<file path="config.mk">
export PLATFORM = ihp-sg13g2
export DESIGN_NAME = clk_switch_ctrl
export DESIGN_NICKNAME = d
export VERILOG_FILES = /design/src/rtl/clk_switch_ctrl.sv
export SDC_FILE = /design/constraint.sdc
export NUM_CORES = 1
export LEC_CHECK = 0
export BUFFER_PORTS_ARGS = -buffer_cell sg13g2_buf_2
export CAP_MARGIN = 10
export CORE_AREA = 18 18 103 106
export DETAILED_ROUTE_END_ITERATION = 8
export DIE_AREA = 0 0 121 124
export GPL_TIMING_DRIVEN = 0
export PLACE_DENSITY_LB_ADDON = 0.1
export SLEW_MARGIN = 20
export SYNTH_ARGS = -nofsm -noshare
export SYNTH_HDL_FRONTEND = slang
export SYNTH_SLANG_ARGS = --single-unit
</file>
<file path="constraint.sdc">
create_clock -name clk -period 1.65 [get_ports clk]
set_input_delay 0.33 -clock clk [delete_from_list [all_inputs] [get_ports clk]]
set_output_delay 0.33 -clock clk [all_outputs]
set_load 0.01 [all_outputs]
</file>
<file path="src/rtl/clk_switch_ctrl.sv">
// clk_switch_ctrl: sequences a two-input glitch-free clock mux.
// Requests from NREQ requesters are arbitrated round-robin. The granted
// target is driven onto the mux select, and the controller then follows the
// break-before-make handover through the synchronized per-path active flags.
// Each request gets a one-cycle ack, with err flagged if a wait step timed out.
// Everything runs on the always-on reference clock.

module clk_switch_ctrl #(
  parameter int NREQ        = 4,
  parameter int SYNC_STAGES = 2,
  parameter int TIMEOUT     = 255,
  parameter int CNT_W       = 8
) (
  input  logic            clk,
  input  logic            rst,
  input  logic [NREQ-1:0] req,
  input  logic [NREQ-1:0] req_tgt,
  input  logic            act0,
  input  logic            act1,
  output logic            select,
  output logic [NREQ-1:0] ack,
  output logic            err,
  output logic            busy,
  output logic            cur_src
);

  localparam int PTR_W = (NREQ > 1) ? $clog2(NREQ) : 1;
  localparam logic [CNT_W-1:0] TIMEOUT_C = CNT_W'(TIMEOUT);
  localparam logic [PTR_W-1:0] LAST_IDX  = PTR_W'(NREQ - 1);

  typedef enum logic [1:0] {
    ST_IDLE  = 2'd0,
    ST_BREAK = 2'd1,
    ST_MAKE  = 2'd2,
    ST_ACK   = 2'd3
  } state_t;

  // Active flag of a source: src=1 is the clk0 path, src=0 the clk1 path.
  function automatic logic src_active(input logic src, input logic a0, input logic a1);
    src_active = src ? a0 : a1;
  endfunction

  // One-hot decode of a requester index.
  function automatic logic [NREQ-1:0] onehot(input logic [PTR_W-1:0] idx);
    onehot      = {NREQ{1'b0}};
    onehot[idx] = 1'b1;
  endfunction

  logic [SYNC_STAGES-1:0] act0_sync_r;
  logic [SYNC_STAGES-1:0] act1_sync_r;
  logic                   act0_s;
  logic                   act1_s;

  state_t           state_r,  state_nx;
  logic             select_r, select_nx;
  logic [PTR_W-1:0] gnt_r,    gnt_nx;
  logic             tgt_r,    tgt_nx;
  logic [CNT_W-1:0] cnt_r,    cnt_nx;
  logic [PTR_W-1:0] ptr_r,    ptr_nx;
  logic             err_nx;

  logic [NREQ-1:0]  ack_r;
  logic             err_r;
  logic             busy_r;
  logic             cur_src_r;

  logic             found_s;
  logic [PTR_W-1:0] pick_s;
  logic             new_act_s;
  logic             old_act_s;

  // Bring the asynchronous mux active flags into the reference clock domain.
  always_ff @(posedge clk or posedge rst) begin
    if (rst) begin
      act0_sync_r <= {SYNC_STAGES{1'b0}};
      act1_sync_r <= {SYNC_STAGES{1'b0}};
    end else begin
      act0_sync_r <= {act0_sync_r[SYNC_STAGES-2:0], act0};
      act1_sync_r <= {act1_sync_r[SYNC_STAGES-2:0], act1};
    end
  end

  assign act0_s = act0_sync_r[SYNC_STAGES-1];
  assign act1_s = act1_sync_r[SYNC_STAGES-1];

  // Running source tracks whichever single path is active; otherwise hold.
  always_ff @(posedge clk or posedge rst) begin
    if (rst) begin
      cur_src_r <= 1'b0;
    end else if (act0_s && !act1_s) begin
      cur_src_r <= 1'b1;
    end else if (act1_s && !act0_s) begin
      cur_src_r <= 1'b0;
    end else begin
      cur_src_r <= cur_src_r;
    end
  end

  // Round-robin pick: first request at or above the pointer, then wrap to 0.
  always_comb begin
    found_s = 1'b0;
    pick_s  = {PTR_W{1'b0}};
    for (int j = 0; j < NREQ; j++) begin
      if (!found_s && req[j] && (PTR_W'(j) >= ptr_r)) begin
        found_s = 1'b1;
        pick_s  = PTR_W'(j);
      end else begin
        found_s = found_s;
      end
    end
    for (int j = 0; j < NREQ; j++) begin
      if (!found_s && req[j]) begin
        found_s = 1'b1;
        pick_s  = PTR_W'(j);
      end else begin
        found_s = found_s;
      end
    end
  end

  assign new_act_s = src_active(tgt_r, act0_s, act1_s);
  assign old_act_s = src_active(~tgt_r, act0_s, act1_s);

  // Next-state logic for the switch sequencer.
  always_comb begin
    state_nx  = state_r;
    select_nx = select_r;
    gnt_nx    = gnt_r;
    tgt_nx    = tgt_r;
    cnt_nx    = cnt_r;
    ptr_nx    = ptr_r;
    err_nx    = 1'b0;
    case (state_r)
      ST_IDLE: begin
        if (found_s) begin
          gnt_nx = pick_s;
          tgt_nx = req_tgt[pick_s];
          if ((req_tgt[pick_s] == select_r) &&
              src_active(req_tgt[pick_s], act0_s, act1_s)) begin
            // Already running the requested source: acknowledge only.
            state_nx = ST_ACK;
          end else begin
            select_nx = req_tgt[pick_s];
            cnt_nx    = {CNT_W{1'b0}};
            state_nx  = ST_BREAK;
          end
        end else begin
          state_nx = ST_IDLE;
        end
      end
      ST_BREAK: begin
        if (!old_act_s) begin
          cnt_nx   = {CNT_W{1'b0}};
          state_nx = ST_MAKE;
        end else if (cnt_r == TIMEOUT_C) begin
          err_nx   = 1'b1;
          state_nx = ST_ACK;
        end else begin
          cnt_nx = cnt_r + CNT_W'(1);
        end
      end
      ST_MAKE: begin
        if (new_act_s) begin
          state_nx = ST_ACK;
        end else if (cnt_r == TIMEOUT_C) begin
          err_nx   = 1'b1;
          state_nx = ST_ACK;
        end else begin
          cnt_nx = cnt_r + CNT_W'(1);
        end
      end
      ST_ACK: begin
        ptr_nx   = (gnt_r == LAST_IDX) ? {PTR_W{1'b0}} : gnt_r + PTR_W'(1);
        state_nx = ST_IDLE;
      end
      default: begin
        state_nx = ST_IDLE;
      end
    endcase
  end

  // State, select, grant and pointer registers.
  always_ff @(posedge clk or posedge rst) begin
    if (rst) begin
      state_r  <= ST_IDLE;
      select_r <= 1'b0;
      gnt_r    <= {PTR_W{1'b0}};
      tgt_r    <= 1'b0;
      cnt_r    <= {CNT_W{1'b0}};
      ptr_r    <= {PTR_W{1'b0}};
    end else begin
      state_r  <= state_nx;
      select_r <= select_nx;
      gnt_r    <= gnt_nx;
      tgt_r    <= tgt_nx;
      cnt_r    <= cnt_nx;
      ptr_r    <= ptr_nx;
    end
  end

  // Outputs registered from the next state so they line up with the state register.
  always_ff @(posedge clk or posedge rst) begin
    if (rst) begin
      ack_r  <= {NREQ{1'b0}};
      err_r  <= 1'b0;
      busy_r <= 1'b0;
    end else begin
      ack_r  <= (state_nx == ST_ACK) ? onehot(gnt_nx) : {NREQ{1'b0}};
      err_r  <= err_nx;
      busy_r <= (state_nx != ST_IDLE);
    end
  end

  assign select  = select_r;
  assign ack     = ack_r;
  assign err     = err_r;
  assign busy    = busy_r;
  assign cur_src = cur_src_r;

endmodule

</file>
==> results.toml, run 1 <==
[synthesis]
post_synth.cell_area_avg_um2 = 17.4
post_synth_inst_count = 139
mappedNetlistArea_mm2 = 0.00242
synth-seq-area-share = 0.547
yosys.cell_types.count = 23
ys_ff_latch = 27
yosys_warnings = 1
mapped_nets = 151

[final_layout]
n_antenna_cell = 0
num-fill-cells = 489
regArea_mm2 = 0.00132
post_route_cells_drive_above_1_share = 0.194
num-nets-final = 188
layout_commonest_cell = "sg13g2_dfrbpq_1"
post-route-util = 0.376
final_cells = 175
layout.cells.most_common_list = "sg13g2_dfrbpq_1 (26), sg13g2_buf_2 (20), sg13g2_inv_1 (19), sg13g2_o21ai_1 (15), sg13g2_nand2_1 (11)"
multi_input_gate_area_in_the_final_layout_um2 = 963
area.growth.synth_to_final_pct = 14.2

[worst_hold_path]
number_of_cells_on_the_worst_hold_path = 0
worst_hold_path_type = "reg2reg"
min_to = "act1_sync_r[1]"
worst_hold_startpoint = "act1_sync_r[0]"

[clock_network]
cts_htree_levels = 2
ctsRootBufferMaster = "sg13g2_buf_4"
clk-insertion-delay-late_ns = 0.19
cts_tree = "done"
clkSinkCount = 27
cts_made_buffers = 5
clockBufferDepth = 2
clk_pin_slew_ns = 0.05

[setup_path]
critPathLaunchType = "flip-flop"
end_kind = "flip-flop"
worst_ep_arrival_time_ns = 1.60
reg2reg_setup_slack_ns = 0.13
critPathRequiredTime_ns = 1.73
critical_path.reg2reg.endpoint = "cnt_r[0]"
worstReg2RegStart = "ptr_r[1]"
worst-r2r-cell-count = 9
crit_path_max_fanout = 8
criticalPathCategory = "reg2reg"

[floorplan]
die_w_um = 121
design.core.area_mm2 = 0.00734
die_area_mm2 = 0.0150
taps = 0
die_h_um = 124
i_o_pins = 20
initial_utilization = 0.330
site_row_count = 23

[run_status]
status = "finished clean"

[drt]
vias = 1029
dr_wl_metal3_um = 1600
drt_drc_violations_left = 0
detail_route.iter0.violations = 29
ant_nets = 0
first_pass_iters = 4
metal4WireLength_um = 15
route.detailed.wl_per_inst_um = 23.4
route.layer.metal2.wl_um = 2470
detail_route.wirelength_um = 4090
vias_per_cell = 5.88

[sta]
fanout_violations = 0
final_period_minus_worst_setup_slack_ns = 1.52
fin_crit_sh = 0.923
timing.final.setup_violations = 0
maxSlewHeadroom = 0.867
setup_tns_ns = 0
slew_limit_fails = 0
final.setup_skew_ns = 0.00575
timing.final.ws_setup_ns = 0.126
finalHoldViolCount = 0
rsz0062_at_grt = "no"
worst_slew_pin_slew_ns = 0.332
max_freq_ghz = 0.656

[grt]
globalRoute.totalOverflow = 0
grt_first_pass_wirelength_um = 6900
grt_start_max_net_pins = 9
initial_antenna_violation_count = 0
grt_pass1_vias = 1118
grt_util_all_layers = 0.0409

[place]
final_estimated_routing_congestion_in_global_placement = 0.510
pre_cts_slack_ns = -0.229
numPortBuffers = 19
dpl.cell_count = 163
estimated_wirelength_of_the_detail_placed_design_um = 3090

[flow_run]
max-cap-violations = 0

[pwr]
pwr_dens_mw_per_mm2 = 784
p_total_mw = 2.17
power.leakage_nw = 294
peakVddDrop_uv = 6290
==> cell families after synthesis <==
family | share of synthesized area
and+or+nand+nor | 0.164
xor gates and xnor gates | 0.00600
muxes | 0.0622
DFF | 0.547
AOI/OAI and AO/OA | 0.161
buffers and inverters | 0.0600
==> routing by layer <==
layer / vias up / share of wire / global-route usage
Metal5: - / 0 / 0
Metal1: 574 / - / -
Metal3: 6 / 0.39 / 0.0618
Metal4: 0 / 0.0037 / 0
Metal2: 449 / 0.60 / 0.106
==> through the flow <==
step	area (um2)	hold slack [ns]
6_report	2770	0.199
5_1_grt	2770	0.196
4_1_cts	2730	0.202
3_5_place_dp	2630	0.187
3_3_place_gp	2590	0.185
2_1_floorplan	2420	0.184
==> where the power goes <==
part / internal [mW] / switching, mW
sequential: 1.11 / 0.0786
clock: 0.114 / 0.138
combinational: 0.356 / 0.369
==> state kept, by name (all words and copies together), names as in the netlist <==
register and flops:
busy 1, cur_src 1, ack 4, tgt_r 1, state_r 2, err 1, gnt_r 2, act0_sync_r 2
select 1, ptr_r 2, act1_sync_r 2, cnt_r 8
==> worst max-delay path by stage <==
stage	end	start
after global placement	cnt_r[0]	req[0]
after global routing	ack[0]	ptr_r[1]
after CTS	cnt_r[0]	ptr_r[1]
after detailed placement	cnt_r[0]	req[0]
final	cnt_r[0]	ptr_r[1]
after floorplan	cnt_r[0]	req[0]
==> cell type report <==
| type | count | area share |
|---|---|---|
| plain buffers | 1 | 0.00853 |
| clock buffers | 5 | 0.0262 |
| clock inverters | 1 | 0.00197 |
| inverters | 18 | 0.0354 |
| multi-input cells | 92 | 0.348 |
| flip-flops and latches | 27 | 0.479 |
| repair buffers | 31 | 0.100 |
==> synthesized netlist by cell type <==
master	number	share of area
sg13g2_nor2_1	6	0.018
sg13g2_mux2_2	2	0.016
sg13g2_nand4_1	1	0.0045
sg13g2_nor4_1	1	0.0045
sg13g2_inv_1	18	0.040
sg13g2_nand2_1	12	0.036
sg13g2_buf_8	2	0.019
sg13g2_a221oi_1	1	0.0060
sg13g2_a21oi_1	10	0.037
sg13g2_mux4_1	1	0.016
sg13g2_and2_1	4	0.015
sg13g2_or2_2	1	0.0045
sg13g2_dfrbpq_1	27	0.55
sg13g2_nand2_2	1	0.0045
sg13g2_xnor2_1	1	0.0060
sg13g2_a22oi_1	9	0.040
sg13g2_nor3_1	4	0.015
sg13g2_and3_1	4	0.021
sg13g2_nor2b_1	3	0.011
sg13g2_nand2b_1	8	0.030
sg13g2_a21o_1	4	0.021
sg13g2_mux2_1	4	0.030
sg13g2_o21ai_1	15	0.056
==> worst max-delay path, stage by stage, from the launching register on <==
cell and delay, ns:
sg13g2_dfrbpq_2 0.22, sg13g2_buf_8 0.08, sg13g2_and2_1 0.08, sg13g2_a221oi_1 0.15, sg13g2_buf_2 0.12, sg13g2_mux4_1 0.24, sg13g2_mux2_2 0.16, sg13g2_or2_2 0.15
sg13g2_buf_8 0.09, sg13g2_mux2_1 0.12
==> timing repair <==
action,4_1_cts,5_1_grt
pin swaps,1,1
endpoints found under the hold margin,0,0
setup endpoints to repair,8,9
gates resized for setup,1,2
setup buffers,3,4
hold buffers,0,0
Note: power is estimated with default switching activity, not from simulation.
==> inputs of run 2 (changes only) <==
--- a/config.mk
+++ b/config.mk
@@ -7,9 +7,9 @@
 export LEC_CHECK = 0
 export BUFFER_PORTS_ARGS = -buffer_cell sg13g2_buf_2
 export CAP_MARGIN = 10
-export CORE_AREA = 18 18 103 106
+export CORE_AREA = 18 18 118 121
 export DETAILED_ROUTE_END_ITERATION = 8
-export DIE_AREA = 0 0 121 124
+export DIE_AREA = 0 0 136 139
 export GPL_TIMING_DRIVEN = 0
 export PLACE_DENSITY_LB_ADDON = 0.1
 export SLEW_MARGIN = 20
==> run 2 against run 1 <==
Effect of this change: clock-buffer cell count unchanged; wire length up 11%; critical path depth up 1; cell area down 0.26%; utilization down 10 points; combinational power down 1%; global-route usage down 0.67 points; sequential share of layout area up 0.13 points; non-clock buffer count up 2; via count up 5.2%; largest cell class unchanged.
==> results.toml, run 2 (synthesized netlist as in run 1, its figures left out) <==
[sta]
final_period_minus_worst_setup_slack_ns = 1.59
final.setup_skew_ns = 0.00807
timing.final.setup_violations = 0
fin_crit_sh = 0.965
max_freq_ghz = 0.628
slew_limit_fails = 0
worst_hold_slack_ns = 0.198
finalHoldViolCount = 0
timing.final.ws_setup_ns = 0.0585
worst_slew_pin_slew_ns = 0.340
maxSlewHeadroom = 0.864
rsz0062_at_grt = "yes"
fanout_violations = 0

[setup_path]
critPathRequiredTime_ns = 1.73
crit_path_max_incr_delay_ns = 0.25
worst_ep_arrival_time_ns = 1.67
critical_path.top_delay_family = "multiplexers"
cp_num_buf_inv = 3
critPathLaunchType = "flip-flop"
worstPathCellList = "buf_1 > nand2b_1 > a21oi_1 > a221oi_1 > buf_2 > mux4_1 > mux2_2 > buf_8 > or2_2 > mux2_1"
crit_path_max_fanout = 8
criticalPathCategory = "reg2reg"
worst_path_max_delay_cell = "sg13g2_mux4_1"
end_kind = "flip-flop"

[final_layout]
post_route_cells_drive_above_1_share = 0.186
area.growth.synth_to_final_pct = 13.9
n_antenna_cell = 0
layout.cells.most_common_list = "sg13g2_dfrbpq_1 (26), sg13g2_buf_2 (21), sg13g2_inv_1 (19), sg13g2_o21ai_1 (15), sg13g2_buf_1 (12)"
layout_commonest_cell = "sg13g2_dfrbpq_1"
final_cells = 177
largest_reg_flops = 8
num-nets-final = 190
num-fill-cells = 725
post-route-util = 0.272
register_bank_with_the_most_flops = "cnt_r"

[clock_network]
cts_made_buffers = 5
cts_htree_levels = 2
clk_pin_slew_ns = 0.05
clkSinkCount = 27
clockBufferDepth = 2
cts-hold-fix-buffers = 0
clk-insertion-delay-late_ns = 0.20
ctsRootBufferMaster = "sg13g2_buf_4"
cts_tree = "done"

[drt]
ant_nets = 0
vias = 1083
drt_drc_violations_left = 0
detail_route.wirelength_um = 4520
route.detailed.wl_per_inst_um = 25.6
detail_route.iter0.violations = 55
first_pass_iters = 4
vias_per_cell = 6.12

[floorplan]
i_o_pins = 20
site_row_count = 27
die_area_mm2 = 0.0189
die_w_um = 136
design.core.area_mm2 = 0.0101
die_h_um = 139
initial_utilization = 0.239
taps = 0

[pwr]
power_frac_seq = 0.550
switchingPower_mw = 0.601
pwr_dens_mw_per_mm2 = 785
power_switching_share = 0.278
p_total_mw = 2.16
p_comb_frac = 0.330
pwr-share-clk = 0.119
p_int_mw = 1.56
peakVddDrop_uv = 4170
power.leakage_nw = 467

[grt]
groute.layer.metal2.usage = 0.0897
gr-usage-metal4 = 0.000242
layer_with_the_highest_usage_after_global_routing = "Metal2"
globalRoute.totalOverflow = 0
initial_antenna_violation_count = 0
grt_first_pass_wirelength_um = 7030
grt_start_max_net_pins = 9
grt.metal3_usage = 0.0509
grt_util_all_layers = 0.0343
grt_pass1_vias = 1075

[run_status]
status = "finished clean"

[place]
numPortBuffers = 19
pre_cts_slack_ns = -0.253
estimated_wirelength_of_the_detail_placed_design_um = 3430
final_estimated_routing_congestion_in_global_placement = 0.540
dpl.cell_count = 162

[worst_hold_path]
worst_hold_path_type = "reg2reg"

[flow_run]
max-cap-violations = 0
==> run 2: cell types whose count changed in the layout (fill, tap and decap cells not counted) <==
cell | previous run | this run
sg13g2_buf_1 | 10 | 12
sg13g2_buf_2 | 20 | 21
sg13g2_buf_8 | 2 | 1
sg13g2_nor3_1 | 3 | 4
sg13g2_nor3_2 | 1 | 0
==> run 2: layout make-up <==
class | count | area (um2) | area share
repair buffers | 33 | 278 | 0.101
plain buffers | 1 | 23.6 | 0.00855
clock buffers | 5 | 72.6 | 0.0263
multi-input cells | 92 | 956 | 0.347
clock inverters | 1 | 5.44 | 0.00197
inverters | 18 | 98.0 | 0.0355
flip-flops and latches | 27 | 1320 | 0.480
==> run 2: path summary, 6_finish.rpt <==
kind	from	endpoint	slack, ns	cells after the start
min reg2reg	act0_sync_r[0]	act0_sync_r[1]	0.20	0
max reg2reg	ptr_r[1]	cnt_r[0]	0.06	10
min in group asynchronous	rst	err	0.53	3
min	act0_sync_r[0]	act0_sync_r[1]	0.20	0
max	ptr_r[1]	cnt_r[0]	0.06	10
max in group asynchronous	rst	ptr_r[0]	0.55	5
==> run 2: power groups by stage <==
stage               sequential (mW)  clock (mW)  combinational [mW]
global route                   1.21       0.294               0.798
detailed placement             1.21           0               0.729
finish                         1.19       0.258               0.715
global placement               1.20           0               0.712
CTS                            1.20       0.271               0.744
floorplan                      1.19           0               0.546
==> run 2: per-stage QoR <==
step	cell area, um2	TNS [ns]
after floorplan	2420	-0.00480
after global placement	2590	-1.41
after detailed placement	2620	-1.98
after CTS	2730	0
after global routing	2760	-0.115
final	2760	0
==> run 2: what timing repair did <==
| action | in CTS | in global routing |
|---|---|---|
| resized for setup | 1 | 2 |
| endpoints found under the setup margin | 8 | 12 |
| pin swaps | 1 | 4 |
| setup buffers | 3 | 8 |
==> run 2: routing by layer <==
metal	share of wire	wire length, um	vias up
Metal5	0	0	-
Metal4	0.012	54	0
Metal3	0.40	1820	16
Metal2	0.59	2650	491
Metal1	-	-	576
==> inputs of run 3 (changes only) <==
--- a/config.mk
+++ b/config.mk
@@ -7,11 +7,13 @@
 export LEC_CHECK = 0
 export BUFFER_PORTS_ARGS = -buffer_cell sg13g2_buf_2
 export CAP_MARGIN = 10
+export CELL_PAD_IN_SITES_DETAIL_PLACEMENT = 1
+export CELL_PAD_IN_SITES_GLOBAL_PLACEMENT = 2
 export CORE_AREA = 18 18 118 121
 export DETAILED_ROUTE_END_ITERATION = 8
 export DIE_AREA = 0 0 136 139
 export GPL_TIMING_DRIVEN = 0
-export PLACE_DENSITY_LB_ADDON = 0.1
+export PLACE_DENSITY_LB_ADDON = 0.3
 export SLEW_MARGIN = 20
 export SYNTH_ARGS = -nofsm -noshare
 export SYNTH_HDL_FRONTEND = slang
==> run 3 against run 2 <==
Effect of this change: total power increased by 1.1%; critical path depth decreased by 1; wire length increased by 8.9%; global-route usage up 0.40 points; first-iteration DRC count is 15% lower; flip-flop and latch count is the same; critical path type unchanged; largest power group unchanged; highest routed layer unchanged.
==> results.toml, run 3 (synthesized netlist as in run 1, its figures left out) <==
[floorplan]
die_area_mm2 = 0.0189
design.core.area_mm2 = 0.0101
initial_utilization = 0.239
taps = 0
site_row_count = 27
die_h_um = 139
i_o_pins = 20
die_w_um = 136

[pwr]
pwr_dens_mw_per_mm2 = 782
p_total_mw = 2.19
power_switching_share = 0.285
p_comb_frac = 0.334
switchingPower_mw = 0.624
peakVddDrop_uv = 3020
pwr-share-clk = 0.119
power.leakage_nw = 450
power_frac_seq = 0.546
p_int_mw = 1.56

[drt]
vias = 1078
metal4WireLength_um = 46
ant_nets = 0
drt_drc_violations_left = 0
dr_wl_metal3_um = 1890
detail_route.wirelength_um = 4930
first_pass_iters = 4
detail_route.iter0.violations = 47
route.detailed.wl_per_inst_um = 27.1
route.layer.metal2.wl_um = 2990
vias_per_cell = 5.92

[flow_run]
max-cap-violations = 0

[clock_network]
clockBufferDepth = 2
cts_tree = "done"
ctsRootBufferMaster = "sg13g2_buf_4"
cts-hold-fix-buffers = 0
cts_made_buffers = 5
clk_pin_slew_ns = 0.05
clk-insertion-delay-late_ns = 0.20
cts_htree_levels = 2
clkSinkCount = 27

[sta]
timing.final.ws_setup_ns = 0.0929
final.setup_skew_ns = 0.00940
setup_tns_ns = 0
maxSlewHeadroom = 0.850
slew_limit_fails = 0
fanout_violations = 0
timing.final.setup_violations = 0
finalHoldViolCount = 0
max_freq_ghz = 0.642
worst_slew_pin_slew_ns = 0.377
final_period_minus_worst_setup_slack_ns = 1.56
fin_crit_sh = 0.944

[setup_path]
end_kind = "flip-flop"
critPathRequiredTime_ns = 1.73
worstReg2RegStart = "ptr_r[1]"
reg2reg_setup_slack_ns = 0.09
worst_ep_arrival_time_ns = 1.64
criticalPathCategory = "reg2reg"
worst-r2r-cell-count = 9
timing.critical_path.from = "ptr_r[1]"
crit_path_max_fanout = 8
critPathLaunchType = "flip-flop"
critical_path.reg2reg.endpoint = "cnt_r[0]"

[final_layout]
num-nets-final = 195
postLayoutCellArea_mm2 = 0.00280
layout.cells.most_common_list = "sg13g2_dfrbpq_1 (26), sg13g2_buf_2 (22), sg13g2_inv_1 (19), sg13g2_buf_1 (17), sg13g2_o21ai_1 (15)"
post-route-util = 0.276
post_route_cells_drive_above_1_share = 0.198
area.growth.synth_to_final_pct = 15.5
layout_commonest_cell = "sg13g2_dfrbpq_1"
largest_reg_flops = 8
n_antenna_cell = 0
register_bank_with_the_most_flops = "cnt_r"

[worst_hold_path]
min_to = "act1_sync_r[1]"
worst_hold_path_type = "reg2reg"
number_of_cells_on_the_worst_hold_path = 0
worst_hold_startpoint = "act1_sync_r[0]"

[place]
estimated_wirelength_of_the_detail_placed_design_um = 3720
numPortBuffers = 19
final_estimated_routing_congestion_in_global_placement = 0.512
detailed_place.area_mm2 = 0.00262
pre_cts_slack_ns = -0.254

[grt]
grt_pass1_vias = 1176
grt_start_max_net_pins = 9
globalRoute.totalOverflow = 0
grt_first_pass_wirelength_um = 7980
grt_util_all_layers = 0.0383
initial_antenna_violation_count = 0

[run_status]
status = "finished clean"
run 3: changes by cell type in the layout (fill, tap and decap cells not counted), sizes merged:
cell | previous run | this run
buf | 39 | 44
run 3: repair_timing:
item / 4_1_cts / 5_1_grt
endpoints found under the setup margin: 8 / 13
pin swaps: 2 / 1
resized for setup: 1 / 7
setup buffers: 13 / 4
run 3: power groups by stage:
stage          Clock, mW  Combinational [mW]  Sequential, mW
4_1_cts            0.274               0.715            1.19
5_1_grt            0.300               0.839            1.21
6_report           0.260               0.731            1.19
3_3_place_gp           0               0.705            1.20
3_5_place_dp           0               0.740            1.21
2_1_floorplan          0               0.546            1.19
run 3: area by class of cell:
| cell class | count | area (um2) |
|---|---|---|
| Fill cell | 764 | 7340 |
| Sequential cell | 27 | 1320 |
| Multi-Input combinational cell | 92 | 973 |
| Timing Repair Buffer | 39 | 323 |
| Inverter | 18 | 98.0 |
| Clock buffer | 5 | 72.6 |
| Clock inverter | 1 | 5.44 |
run 3: how the worst max path moves through the flow:
stage,endpoint,depth (start not counted)
final,cnt_r[0],9
after global routing,ack[1],10
after CTS,ack[3],14
after detailed placement,cnt_r[0],9
after global placement,cnt_r[0],9
after floorplan,cnt_r[0],8
run 3: critical path: stages, from the launching register on:
cell	delay [ns]
sg13g2_dfrbpq_2	0.22
sg13g2_buf_2	0.09
sg13g2_nand2b_1	0.08
sg13g2_a21oi_2	0.07
sg13g2_a221oi_1	0.11
sg13g2_buf_2	0.13
sg13g2_mux4_1	0.24
sg13g2_mux2_2	0.16
sg13g2_or2_2	0.20
sg13g2_mux2_1	0.16
run 3: per-layer routing:
layer,part of all wire,global-route usage
Metal3,0.38,0.0526
Metal5,0,0
Metal2,0.61,0.106
Metal4,0.0093,0
run 3: per-stage QoR:
stage | hold slack [ns] | std cells
2_1_floorplan | 0.184 | 139
3_3_place_gp | 0.184 | 158
3_5_place_dp | 0.186 | 162
4_1_cts | 0.201 | 179
5_1_grt | 0.197 | 182
6_report | 0.199 | 182
